[config.mk]
export PLATFORM = ihp-sg13g2
export DESIGN_NAME = pipe_issue_arbiter
export DESIGN_NICKNAME = d
export VERILOG_FILES = /design/src/rtl/pipe_issue_arbiter.sv
export SDC_FILE = /design/constraint.sdc
export NUM_CORES = 1
export LEC_CHECK = 0
export BUFFER_PORTS_ARGS = -buffer_cell sg13g2_buf_2
export CAP_MARGIN = 20
export CELL_PAD_IN_SITES_DETAIL_PLACEMENT = 1
export CELL_PAD_IN_SITES_GLOBAL_PLACEMENT = 1
export CORE_UTILIZATION = 32
export CTS_CLUSTER_DIAMETER = 80
export DETAILED_ROUTE_END_ITERATION = 16
export GPL_TIMING_DRIVEN = 1
export PLACE_DENSITY_LB_ADDON = 0.1
export SYNTH_ARGS = -nofsm -noshare
export SYNTH_HDL_FRONTEND = slang
export SYNTH_SLANG_ARGS = --single-unit
[constraint.sdc]
create_clock -name clk -period 1.3 [get_ports clk]
set_clock_uncertainty 0.2 [all_clocks]
set_input_delay 0.26 -clock clk [delete_from_list [all_inputs] [get_ports clk]]
set_output_delay 0.26 -clock clk [all_outputs]
set_load 0.03 [all_outputs]
[src/rtl/pipe_issue_arbiter.sv]
// Round-robin issue arbiter for a shared fixed-latency, always-accepting pipe.
// A tag line matched to the pipe latency returns a per-requester done pulse.
module pipe_issue_arbiter #(
   parameter  int NUM_REQ = 4,
   parameter  int DATA_W  = 32,
   parameter  int LATENCY = 3,
   parameter  int MAX_OUT = 3,
   localparam int ID_W    = $clog2(NUM_REQ),
   localparam int CNT_W   = $clog2(MAX_OUT + 1)
) (
   input  logic                      clk,
   input  logic                      rst_n,
   input  logic                      issue_en_i,
   input  logic [NUM_REQ-1:0]        req_valid_i,
   input  logic [NUM_REQ*DATA_W-1:0] req_data_i,
   output logic [NUM_REQ-1:0]        req_ready_o,
   output logic                      pipe_in_valid_o,
   output logic [DATA_W-1:0]         pipe_in_data_o,
   output logic [ID_W-1:0]           pipe_in_id_o,
   output logic [NUM_REQ-1:0]        done_o,
   output logic [CNT_W-1:0]          inflight_o
);

   logic [ID_W-1:0]   ptr_q, ptr_d;
   logic              pipe_vld_q;
   logic [DATA_W-1:0] pipe_dat_q;
   logic [ID_W-1:0]   pipe_id_q;
   logic [LATENCY-1:0] tag_vld_q;
   logic [ID_W-1:0]   tag_id_q [LATENCY];
   logic [CNT_W-1:0]  inflight_q, inflight_d;

   logic              found;
   logic [ID_W-1:0]   win;
   logic [ID_W:0]     sum;
   logic [ID_W-1:0]   idx;
   logic              grant;
   logic              retire;

   assign retire = tag_vld_q[LATENCY-1];

   // Lowest offset from ptr_q wins; the explicit wrap keeps non-power-of-two counts correct.
   always_comb begin
      found = 1'b0;
      win   = '0;
      sum   = '0;
      idx   = '0;
      for (int k = 0; k < NUM_REQ; k++) begin
         sum = {1'b0, ptr_q} + (ID_W+1)'(k);
         if (sum >= (ID_W+1)'(NUM_REQ)) begin
            sum = sum - (ID_W+1)'(NUM_REQ);
         end
         idx = sum[ID_W-1:0];
         if (!found && req_valid_i[idx]) begin
            found = 1'b1;
            win   = idx;
         end
      end
   end

   // A retiring op frees its slot in the same cycle, so a full window can still issue.
   assign grant = rst_n && issue_en_i && found &&
                  ((inflight_q < CNT_W'(MAX_OUT)) || retire);

   always_comb begin
      req_ready_o = '0;
      ptr_d       = ptr_q;
      inflight_d  = inflight_q;
      if (grant) begin
         req_ready_o = NUM_REQ'(1) << win;
         ptr_d       = (win == ID_W'(NUM_REQ - 1)) ? '0 : win + ID_W'(1);
      end
      case ({grant, retire})
         2'b10:   inflight_d = inflight_q + CNT_W'(1);
         2'b01:   inflight_d = inflight_q - CNT_W'(1);
         default: inflight_d = inflight_q;
      endcase
   end

   always_ff @(posedge clk) begin
      if (!rst_n) begin
         ptr_q      <= '0;
         inflight_q <= '0;
         pipe_vld_q <= 1'b0;
         pipe_dat_q <= '0;
         pipe_id_q  <= '0;
         tag_vld_q  <= '0;
         for (int i = 0; i < LATENCY; i++) begin
            tag_id_q[i] <= '0;
         end
      end else begin
         ptr_q      <= ptr_d;
         inflight_q <= inflight_d;
         pipe_vld_q <= grant;
         if (grant) begin
            pipe_dat_q <= req_data_i[int'(win)*DATA_W +: DATA_W];
            pipe_id_q  <= win;
         end
         tag_vld_q[0] <= pipe_vld_q;
         tag_id_q[0]  <= pipe_id_q;
         for (int i = 1; i < LATENCY; i++) begin
            tag_vld_q[i] <= tag_vld_q[i-1];
            tag_id_q[i]  <= tag_id_q[i-1];
         end
      end
   end

   assign pipe_in_valid_o = pipe_vld_q;
   assign pipe_in_data_o  = pipe_dat_q;
   assign pipe_in_id_o    = pipe_id_q;
   assign done_o          = retire ? (NUM_REQ'(1) << tag_id_q[LATENCY-1]) : '0;
   assign inflight_o      = inflight_q;

endmodule

==> results_dict.tcl, run 1 <==
set metrics [dict create \
    synth.avg_cell_area_um2 18.4 \
    cp_num_buf_inv 2 \
    ctsLongestPathBuffers 2 \
    routed_via_density 4.88 \
    ys_types 31 \
    finalCritPeriodShare_pct 124 \
    fp.dieArea_um2 26900 \
    grt_pass1_vias 3273 \
    ys_seq_elements 48 \
    clockRootBuffer "buf_4" \
    postCtsHoldBufs 0 \
    p_leak_uw 0.489 \
    synth-simple-area-share_pct 16.2 \
    pre_cts_ws_ns -0.343 \
    syn_to_final_growth_pct 59.9 \
    final_cell_mix "179 x buf_2, 65 x nand2_1, 64 x mux2_1, 48 x tiehi, 45 x dfrbpq_1" \
    wl_um 15600 \
    rsz0062_at_grt "yes" \
    n_fill_cell 1106 \
    place_hpwl_um 13000 \
    outcome "complete, but fails checks" \
    drc_errors 0 \
    slowest_delay_ns 0.22 \
    hp-class "flop to flop" \
    hold_viol 0 \
    power_switching_uw 837 \
    io_buffers 179 \
    ioPinCount 180 \
    crit_fanout 5 \
    setup_ws_ns -0.314 \
    nNetsFinal 723 \
    p_sw_share_pct 21.5 \
    drv_fanout 0 \
    numCtsBuffers 9 \
    clkPwrFrac_pct 14.7 \
    path_class "flop to primary output" \
    worstPathRequired_ns 0.84 \
    vias 2862 \
    yosys.area.top_type "dfrbpq_1" \
    metal4_length_um 27 \
    num_antenna_cells 0 \
    ant_nets 0 \
    p_comb_share_pct 28.4 \
    seqPwrFrac_pct 56.9 \
    antenna_found_initial 0 \
    grt-ovfl-total 0 \
    clock_latency_ns 0.23 \
    synth_top_area_share_pct 44.1 \
    clock-sinks 48 \
    yosys-top-cells-area "dfrbpq_1 44%, mux2_1 22%, nand2_1 9.0%" \
    synthMuxAreaShare_pct 21.8 \
    stdcell_area_um2 8520 \
    n_tap_cell 0 \
    synth-compound-area-share_pct 8.76 \
    crit_chain "o21ai_1 -> a221oi_1 -> nor2_2 -> buf_8 -> nor2_2 -> and2_2 -> buf_8" \
    whs_ns 0.0662 \
    die-height_um 164 \
    drv_cap 0 \
    power_density_nw_per_um2 457 \
    drtIter0Drc 96 \
    core_um2 16000 \
    htreeDepth 3 \
    synthXorXnorAreaFrac_pct 0.817 \
    peakVddDrop_mv 8.18 \
    rows 33 \
    wl_metal2_um 9390 \
    place_area_um2 7640 \
    crit_family "simple AND/OR/NAND/NOR gates" \
    grt_pass1_wl_um 23000 \
    slew_headroom_pct 92.1 \
    critPathLaunchType "flop" \
    wl_metal3_um 6240 \
    dieWidth_um 164 \
    syn_area_um2 5330 \
    intPower_uw 3050 \
    netlist_instances 290 \
    gp_congestion 0.603 \
    final_common_cell "buf_2" \
    grt_max_degree 9 \
    end_kind "primary output" \
    cpMaxStageDelayCell "dfrbpq_2" \
    initial_core_util_pct 33.2 \
    wl_per_cell_um 26.7 \
    drv_slew 0 \
    setup_viol_count_final 41 \
    cts.clk_slew.worst_paths_ns 0.05 \
    yosysSeqAreaShare_pct 44.1 \
    finalCriticalPeriod_ns 1.61 \
    violations "setup timing" \
    firstDrtPassIters 3 \
    worst_pin_slew_ns 0.198 \
    fmax_mhz 620 \
    critPathArrivalTime_ns 1.15 \
    tritoncts "built" \
    synth_comb_area_leader "multiplexers" \
    grt_usage_pct 7.74 \
    drive_gt1_share_pct 43.3 \
    ys_warn_count 2 \
]
-- layer usage --
layer,track usage [%],vias to the layer above,part of all wire (%)
Metal4,0,0,0.17
Metal5,0,-,0
Metal1,-,1598,-
Metal2,20.6,1256,60
Metal3,11.4,8,40
-- stage by stage --
stage | power, uW | utilization, % | cells | setup TNS, ns
final | 3890 | 53.1 | 586 | -5.83
after global routing | 4070 | 53.1 | 586 | -10.64
after CTS | 3890 | 51.8 | 588 | -6.13
after detailed placement | 3200 | 47.6 | 555 | -11.19
after global placement | 3180 | 47.6 | 555 | -9.08
after floorplan | 2810 | - | 337 | -3.62
-- logic make-up (layout without fill, tap and decap cells) --
kind of cell | count (synthesis) | in the layout
xor gates and xnor gates | 3 | 3
DFF | 48 | 48
muxes | 64 | 64
buffers and inverters | 26 | 275
and+or+nand+nor | 105 | 105
other | 1 | 48
AOI/OAI and AO/OA | 43 | 43
-- registers in the layout, summed over array words and instances, names as in the netlist --
| signal | flops |
|---|---|
| tag_vld_q | 3 |
| pipe_in_valid_o | 1 |
| tag_id_q | 6 |
| pipe_in_id_o | 2 |
| pipe_in_data_o | 32 |
| ptr_q | 2 |
| inflight_o | 2 |
-- synth_stat cells --
master / number
nand3b_1: 1
inv_1: 4
dfrbpq_1: 48
or2_1: 1
a21oi_1: 1
nor3_1: 1
a22oi_1: 33
buf_16: 3
nor4_1: 1
nor2_1: 6
xnor2_1: 2
buf_8: 6
and2_1: 16
buf_2: 7
buf_4: 3
nand2_1: 66
nor4_2: 1
nor2b_1: 5
o21ai_1: 5
a21o_1: 2
and3_1: 2
inv_8: 1
or4_1: 1
a221oi_1: 2
nor2_2: 2
tiehi: 1
nand3_1: 1
mux2_1: 64
xor2_1: 1
buf_1: 2
nand2b_2: 1
-- power groups by stage --
| stage | Clock, uW | Combinational, uW | Sequential, uW |
|---|---|---|---|
| after CTS | 600 | 1080 | 2220 |
| after global routing | 662 | 1180 | 2220 |
| after floorplan | 0 | 458 | 2350 |
| after detailed placement | 0 | 958 | 2240 |
| final | 571 | 1100 | 2220 |
| after global placement | 0 | 944 | 2240 |
-- area by class of cell --
type	count	area [um2]	share of cell area, %
tie cells	48	348	4.09
clock buffers	9	131	1.53
repair buffers	261	3060	35.9
inverters	5	41.7	0.490
flip-flops and latches	48	2360	27.7
multi-input cells	215	2590	30.3
-- path summary, 6_finish.rpt --
check | slack [ns] | startpoint | cells past startpoint | end
setup / recovery | -0.31 | ptr_q[1] | 7 | req_ready_o[3]
hold / removal | 0.07 | tag_vld_q[1] | 1 | tag_vld_q[2]
setup reg to reg | -0.23 | ptr_q[0] | 9 | pipe_in_data_o[29]
hold reg to reg | 0.07 | tag_vld_q[1] | 1 | tag_vld_q[2]
-- what timing repair did --
| action | in CTS | in global routing |
|---|---|---|
| endpoints found under the hold margin | 0 | 0 |
| setup buffers | 25 | 3 |
| pin swaps | 35 | 20 |
| gates cloned | 0 | 0 |
| gates resized for setup | 43 | 28 |
| endpoints found under the setup margin | 39 | 43 |
No activity file was read; power rests on OpenSTA's default activity.
==> run 2: changes to the inputs <==
--- a/config.mk
+++ b/config.mk
@@ -5,10 +5,12 @@
 export SDC_FILE = /design/constraint.sdc
 export NUM_CORES = 1
 export LEC_CHECK = 0
+export ABC_AREA = 1
 export BUFFER_PORTS_ARGS = -buffer_cell sg13g2_buf_2
 export CAP_MARGIN = 20
 export CELL_PAD_IN_SITES_DETAIL_PLACEMENT = 1
 export CELL_PAD_IN_SITES_GLOBAL_PLACEMENT = 1
+export CORE_MARGIN = 18
 export CORE_UTILIZATION = 32
 export CTS_CLUSTER_DIAMETER = 80
 export DETAILED_ROUTE_END_ITERATION = 16
==> results_dict.tcl, run 2 <==
set metrics [dict create \
    final_common_cell "buf_2" \
    drtIter0Drc 185 \
    syn_area_um2 6370 \
    numCtsBuffers 9 \
    cp_num_buf_inv 5 \
    slew_headroom_pct 91.8 \
    ys.flop_type "dfrbpq_1" \
    grt_usage_pct 8.91 \
    finalCriticalPeriod_ns 1.87 \
    wl_metal3_um 8350 \
    syn_to_final_growth_pct 58.9 \
    htreeDepth 3 \
    p_comb_share_pct 46.6 \
    ctsLongestPathBuffers 2 \
    yosysSeqAreaShare_pct 36.9 \
    whs_ns 0.0558 \
    register_area_um2 2360 \
    power_density_nw_per_um2 582 \
    critPathLaunchType "flop" \
    ys_warn_count 2 \
    intPower_uw 4110 \
    instances_no_fill 810 \
    tritoncts "built" \
    ioPinCount 180 \
    grt-ovfl-total 0 \
    finalCritPeriodShare_pct 144 \
    clock-sinks 48 \
    setup_ws_ns -0.574 \
    core_um2 19700 \
    clock_latency_ns 0.17 \
    crit_family "simple AND/OR/NAND/NOR gates" \
    n_tap_cell 0 \
    violations "setup timing" \
    cts.clk_slew.worst_paths_ns 0.03 \
    num_antenna_cells 0 \
    end_kind "primary output" \
    drv_fanout 0 \
    grt_max_degree 9 \
    vias 4141 \
    n_fill_cell 1469 \
    peakVddDrop_mv 10.7 \
    drc_errors 0 \
    metal4_length_um 222 \
    worstPathRequired_ns 0.84 \
    setup_viol_count_final 43 \
    fin_tns_setup_ns -19.54 \
    seqPwrFrac_pct 38.3 \
    drive_gt1_share_pct 47.0 \
    yosys-top-cells-area "dfrbpq_1 37%, nand3_1 15%, nand2_1 12%" \
    ys_seq_elements 48 \
    power_switching_uw 1790 \
    wl_um 20900 \
    initial_core_util_pct 32.4 \
    fmax_mhz 534 \
    grt_pass1_wl_um 31600 \
    nNetsFinal 947 \
    rsz0062_at_grt "yes" \
    wl_per_cell_um 25.8 \
    clockRootBuffer "buf_8" \
    hold_depth 2 \
    hp-class "flop to flop" \
    netlist_instances 490 \
    cpMostUsedCell "nand2_2" \
    path_class "flop to primary output" \
    fp.dieArea_um2 31400 \
    wl_metal2_um 12300 \
    multiInputGateArea_um2 3600 \
    ant_nets 0 \
    crit_fanout 4 \
    synthTopCellsByCount "102 x nand2_1, 102 x nand3_1, 48 x dfrbpq_1, 35 x a21oi_1, 32 x inv_1" \
    critPathArrivalTime_ns 1.41 \
    placed_cells_incl_taps 773 \
    rows 37 \
    drv_slew 0 \
    p_sw_share_pct 30.3 \
    p_leak_uw 0.589 \
    ys_types 25 \
    synth.avg_cell_area_um2 13.0 \
    yosys.area.top_type "dfrbpq_1" \
    place_hpwl_um 17000 \
    synth_top_area_share_pct 36.9 \
    worst_pin_slew_ns 0.206 \
    final_cell_mix "190 x buf_2, 102 x nand3_1, 71 x nand2_1, 60 x buf_1" \
    postCtsHoldBufs 0 \
    pre_cts_ws_ns -0.507 \
    antenna_found_initial 0 \
    hold_viol 0 \
    cpMaxStageDelayCell "dfrbpq_2" \
    outcome "complete, but fails checks" \
    crit_chain "buf_8 -> xnor2_1 -> buf_1 -> nand2_2 -> nand2_2 -> nand2_2 -> nand3_1 -> nand2_2 -> buf_8 -> nor2_2 -> inv_2 -> nor2_2 -> buf_8" \
    clkPwrFrac_pct 15.1 \
    path_depth 13 \
    grt_pass1_vias 4611 \
    gp_congestion 0.572 \
    dieWidth_um 177 \
    reg2regPathDepth 19 \
    io_buffers 179 \
    routed_via_density 5.11 \
    drv_cap 0 \
    slowest_delay_ns 0.22 \
    largest_reg_flops 32 \
    firstDrtPassIters 4 \
    die-height_um 177 \
]
run 2: changes by cell type in the layout (fill, tap and decap cells not counted), sizes merged, moves of 9 or more:
cell   change
nand2     +46
inv       +28
and2      -15
nor2      +38
nor3      +12
nand3    +101
nor2b     +18
o21ai      +9
a22oi     -33
buf       +42
a21oi     +52
mux2      -63
run 2: power groups by stage:
stage | clock [uW] | combinational (uW) | sequential [uW]
2_1_floorplan | 0 | 1240 | 2380
3_3_place_gp | 0 | 2150 | 2270
3_5_place_dp | 0 | 2200 | 2280
4_1_cts | 919 | 2570 | 2260
5_1_grt | 984 | 2990 | 2270
6_report | 892 | 2750 | 2260
run 2: per-stage QoR:
| stage | total power [uW] | util, % | cell area [um2] |
|---|---|---|---|
| after floorplan | 3620 | - | 6820 |
| after global placement | 4430 | 45.6 | 8970 |
| after detailed placement | 4480 | 45.6 | 8970 |
| after CTS | 5750 | 49.8 | 9790 |
| after global routing | 6240 | 51.5 | 10100 |
| final | 5890 | 51.5 | 10100 |
run 2: logic make-up after synthesis:
group / synth area share, %
xor gates and xnor gates: 0.683
other: 0.114
DFF: 36.9
AOI/OAI and AO/OA: 11.1
buffers and inverters: 10.9
and+or+nand+nor: 40.0
muxes: 0.285
run 2: final timing paths:
kind	startpoint	endpoint	slack, ns
min reg2reg	tag_id_q[0][2]	tag_id_q[0][4]	0.06
max	ptr_q[0]	req_ready_o[1]	-0.57
min	tag_id_q[0][2]	tag_id_q[0][4]	0.06
max reg2reg	ptr_q[0]	pipe_in_id_o[0]	-0.55
run 2: cell type report:
type | count | area share [%]
clock buffers | 9 | 2.10
inverters | 33 | 1.99
multi-input cells | 369 | 35.6
flip-flops and latches | 48 | 23.3
tie cells | 48 | 3.44
repair buffers | 303 | 33.6
run 2: timing repair:
action	CTS	global route
gates resized for setup	77	50
pin swaps	25	31
setup buffers	35	9
setup endpoints to repair	43	47
endpoints found under the hold margin	0	0
run 2: worst min-delay path: stages (launching register included):
cell and delay [ns]:
dfrbpq_1 0.17, nand2_1 0.03, inv_1 0.02
run 2: layer usage:
metal   global-route usage (%)  share of wire (%)  vias up
Metal2                    23.7                 59     1867
Metal4                       0                1.1        0
Metal1                       -                  -     2237
Metal5                       0                  0        -
Metal3                    13.2                 40       37
==> run 3: changes to the inputs <==
--- a/config.mk
+++ b/config.mk
@@ -15,7 +15,7 @@
 export CTS_CLUSTER_DIAMETER = 80
 export DETAILED_ROUTE_END_ITERATION = 16
 export GPL_TIMING_DRIVEN = 1
-export PLACE_DENSITY_LB_ADDON = 0.1
+export PLACE_DENSITY_LB_ADDON = 0.3
 export SYNTH_ARGS = -nofsm -noshare
 export SYNTH_HDL_FRONTEND = slang
 export SYNTH_SLANG_ARGS = --single-unit
==> results_dict.tcl, run 3 (synthesis results as in run 2) <==
set metrics [dict create \
    gp_congestion 0.578 \
    crit_chain "buf_8 -> inv_8 -> buf_2 -> nand2_2 -> nand2_2 -> nor2_2 -> nor2_2 -> nand3_1 -> nand3_1 -> buf_8 -> nand2_2 -> buf_4 -> nor2_2 -> buf_8" \
    p_leak_uw 0.579 \
    firstDrtPassIters 4 \
    rrSetupSlack_ns -0.54 \
    power_switching_uw 1830 \
    htreeDepth 3 \
    dieWidth_um 177 \
    slew_headroom_pct 92.0 \
    vias 4220 \
    grt_usage_pct 9.03 \
    ant_nets 0 \
    drive_gt1_share_pct 50.0 \
    ioPinCount 180 \
    violations "setup timing" \
    largest_reg_flops 32 \
    tritoncts "built" \
    peakVddDrop_mv 9.08 \
    critPathLaunchType "flop" \
    final_cell_mix "195 x buf_2, 102 x nand3_1, 63 x buf_1, 57 x nand2_2, 55 x nand2_1" \
    nNetsFinal 953 \
    drv_fanout 0 \
    crit_fanout 7 \
    cpMaxStageDelayCell "dfrbpq_2" \
    cp_num_buf_inv 6 \
    rsz0062_at_grt "yes" \
    end_kind "primary output" \
    worstPathRequired_ns 0.84 \
    initial_core_util_pct 32.4 \
    clockRootBuffer "buf_8" \
    hp-class "flop to flop" \
    num_antenna_cells 0 \
    slowest_delay_ns 0.20 \
    ctsLongestPathBuffers 2 \
    n_tap_cell 0 \
    cts.clk_slew.worst_paths_ns 0.03 \
    whs_ns 0.0568 \
    grt_pass1_wl_um 32100 \
    antenna_found_initial 0 \
    intPower_uw 4130 \
    drv_slew 0 \
    pre_cts_ws_ns -0.533 \
    fp.dieArea_um2 31400 \
    core_um2 19700 \
    crit_family "simple AND/OR/NAND/NOR gates" \
    path_class "flop to primary output" \
    clock-sinks 48 \
    drtIter0Drc 231 \
    power_density_nw_per_um2 576 \
    wl_um 21500 \
    rows 37 \
    hold_viol 0 \
    outcome "complete, but fails checks" \
    finalCritPeriodShare_pct 148 \
    place_hpwl_um 17500 \
    grt-ovfl-total 0 \
    io_buffers 179 \
    die-height_um 177 \
    drv_cap 0 \
    setup_viol_count_final 43 \
    routed_via_density 5.17 \
    finalCriticalPeriod_ns 1.92 \
    postCtsHoldBufs 0 \
    setup_ws_ns -0.619 \
    critPathArrivalTime_ns 1.46 \
    fmax_mhz 521 \
    register_area_um2 2360 \
    clkPwrFrac_pct 14.8 \
    numCtsBuffers 9 \
    grt_max_degree 9 \
    worst_pin_slew_ns 0.200 \
    syn_to_final_growth_pct 62.5 \
    p_comb_share_pct 47.3 \
    final_common_cell "buf_2" \
    seqPwrFrac_pct 37.9 \
    clock_latency_ns 0.18 \
    wl_per_cell_um 26.3 \
    drc_errors 0 \
    grt_pass1_vias 4478 \
    multiInputGateArea_um2 3700 \
    p_sw_share_pct 30.7 \
    n_fill_cell 1474 \
]
-- run 3: per-stage QoR --
step	power, uW	utilization (%)	setup TNS, ns	area (um2)	instances
finish	5960	52.6	-20.55	10400	816
global route	6280	52.6	-25.55	10400	816
CTS	5700	50.4	-20.23	9910	806
floorplan	3620	-	-9.14	6820	537
detailed placement	4580	46.4	-20.10	9130	782
global placement	4510	46.4	-17.29	9130	782
-- run 3: what timing repair did --
action / in CTS / in global routing
endpoints found under the hold margin: 0 / 0
endpoints found under the setup margin: 43 / 45
pin swaps: 28 / 33
setup buffers: 16 / 18
gates resized for setup: 79 / 68
-- run 3: power by group through the flow --
| stage | sequential, uW | clock [uW] | combinational [uW] |
|---|---|---|---|
| final | 2260 | 885 | 2820 |
| after global routing | 2270 | 965 | 3040 |
| after CTS | 2260 | 915 | 2520 |
| after detailed placement | 2280 | 0 | 2300 |
| after global placement | 2270 | 0 | 2240 |
| after floorplan | 2380 | 0 | 1240 |
-- run 3: path summary, 6_finish.rpt --
kind | depth (start not counted) | endpoint | startpoint
worst max-delay path | 14 | req_ready_o[3] | ptr_q[0]
worst min-delay path | 2 | tag_vld_q[2] | tag_vld_q[1]
worst max register to register | 16 | pipe_in_data_o[11] | ptr_q[0]
worst min register to register | 2 | tag_vld_q[2] | tag_vld_q[1]
-- run 3: worst min-delay path, stage by stage, from the launching register on --
cell	delay, ns
dfrbpq_1	0.17
nand2_1	0.03
inv_1	0.03
-- run 3: layer usage --
layer   wire [um]  part of all wire [%]  track usage [%]  vias to the layer above
Metal5          0                     0                0                        -
Metal4        382                   1.8                0                        0
Metal3       8190                    38             12.8                       52
Metal2      12900                    60             24.7                     1921
Metal1          -                     -                -                     2247
-- run 3: final cells by class --
type / count / area share (%)
tie: 48 / 3.36
inverter: 33 / 1.89
clock buffer: 9 / 2.05
multi-input combinational: 369 / 35.7
sequential: 48 / 22.7
timing repair buffer: 309 / 34.2
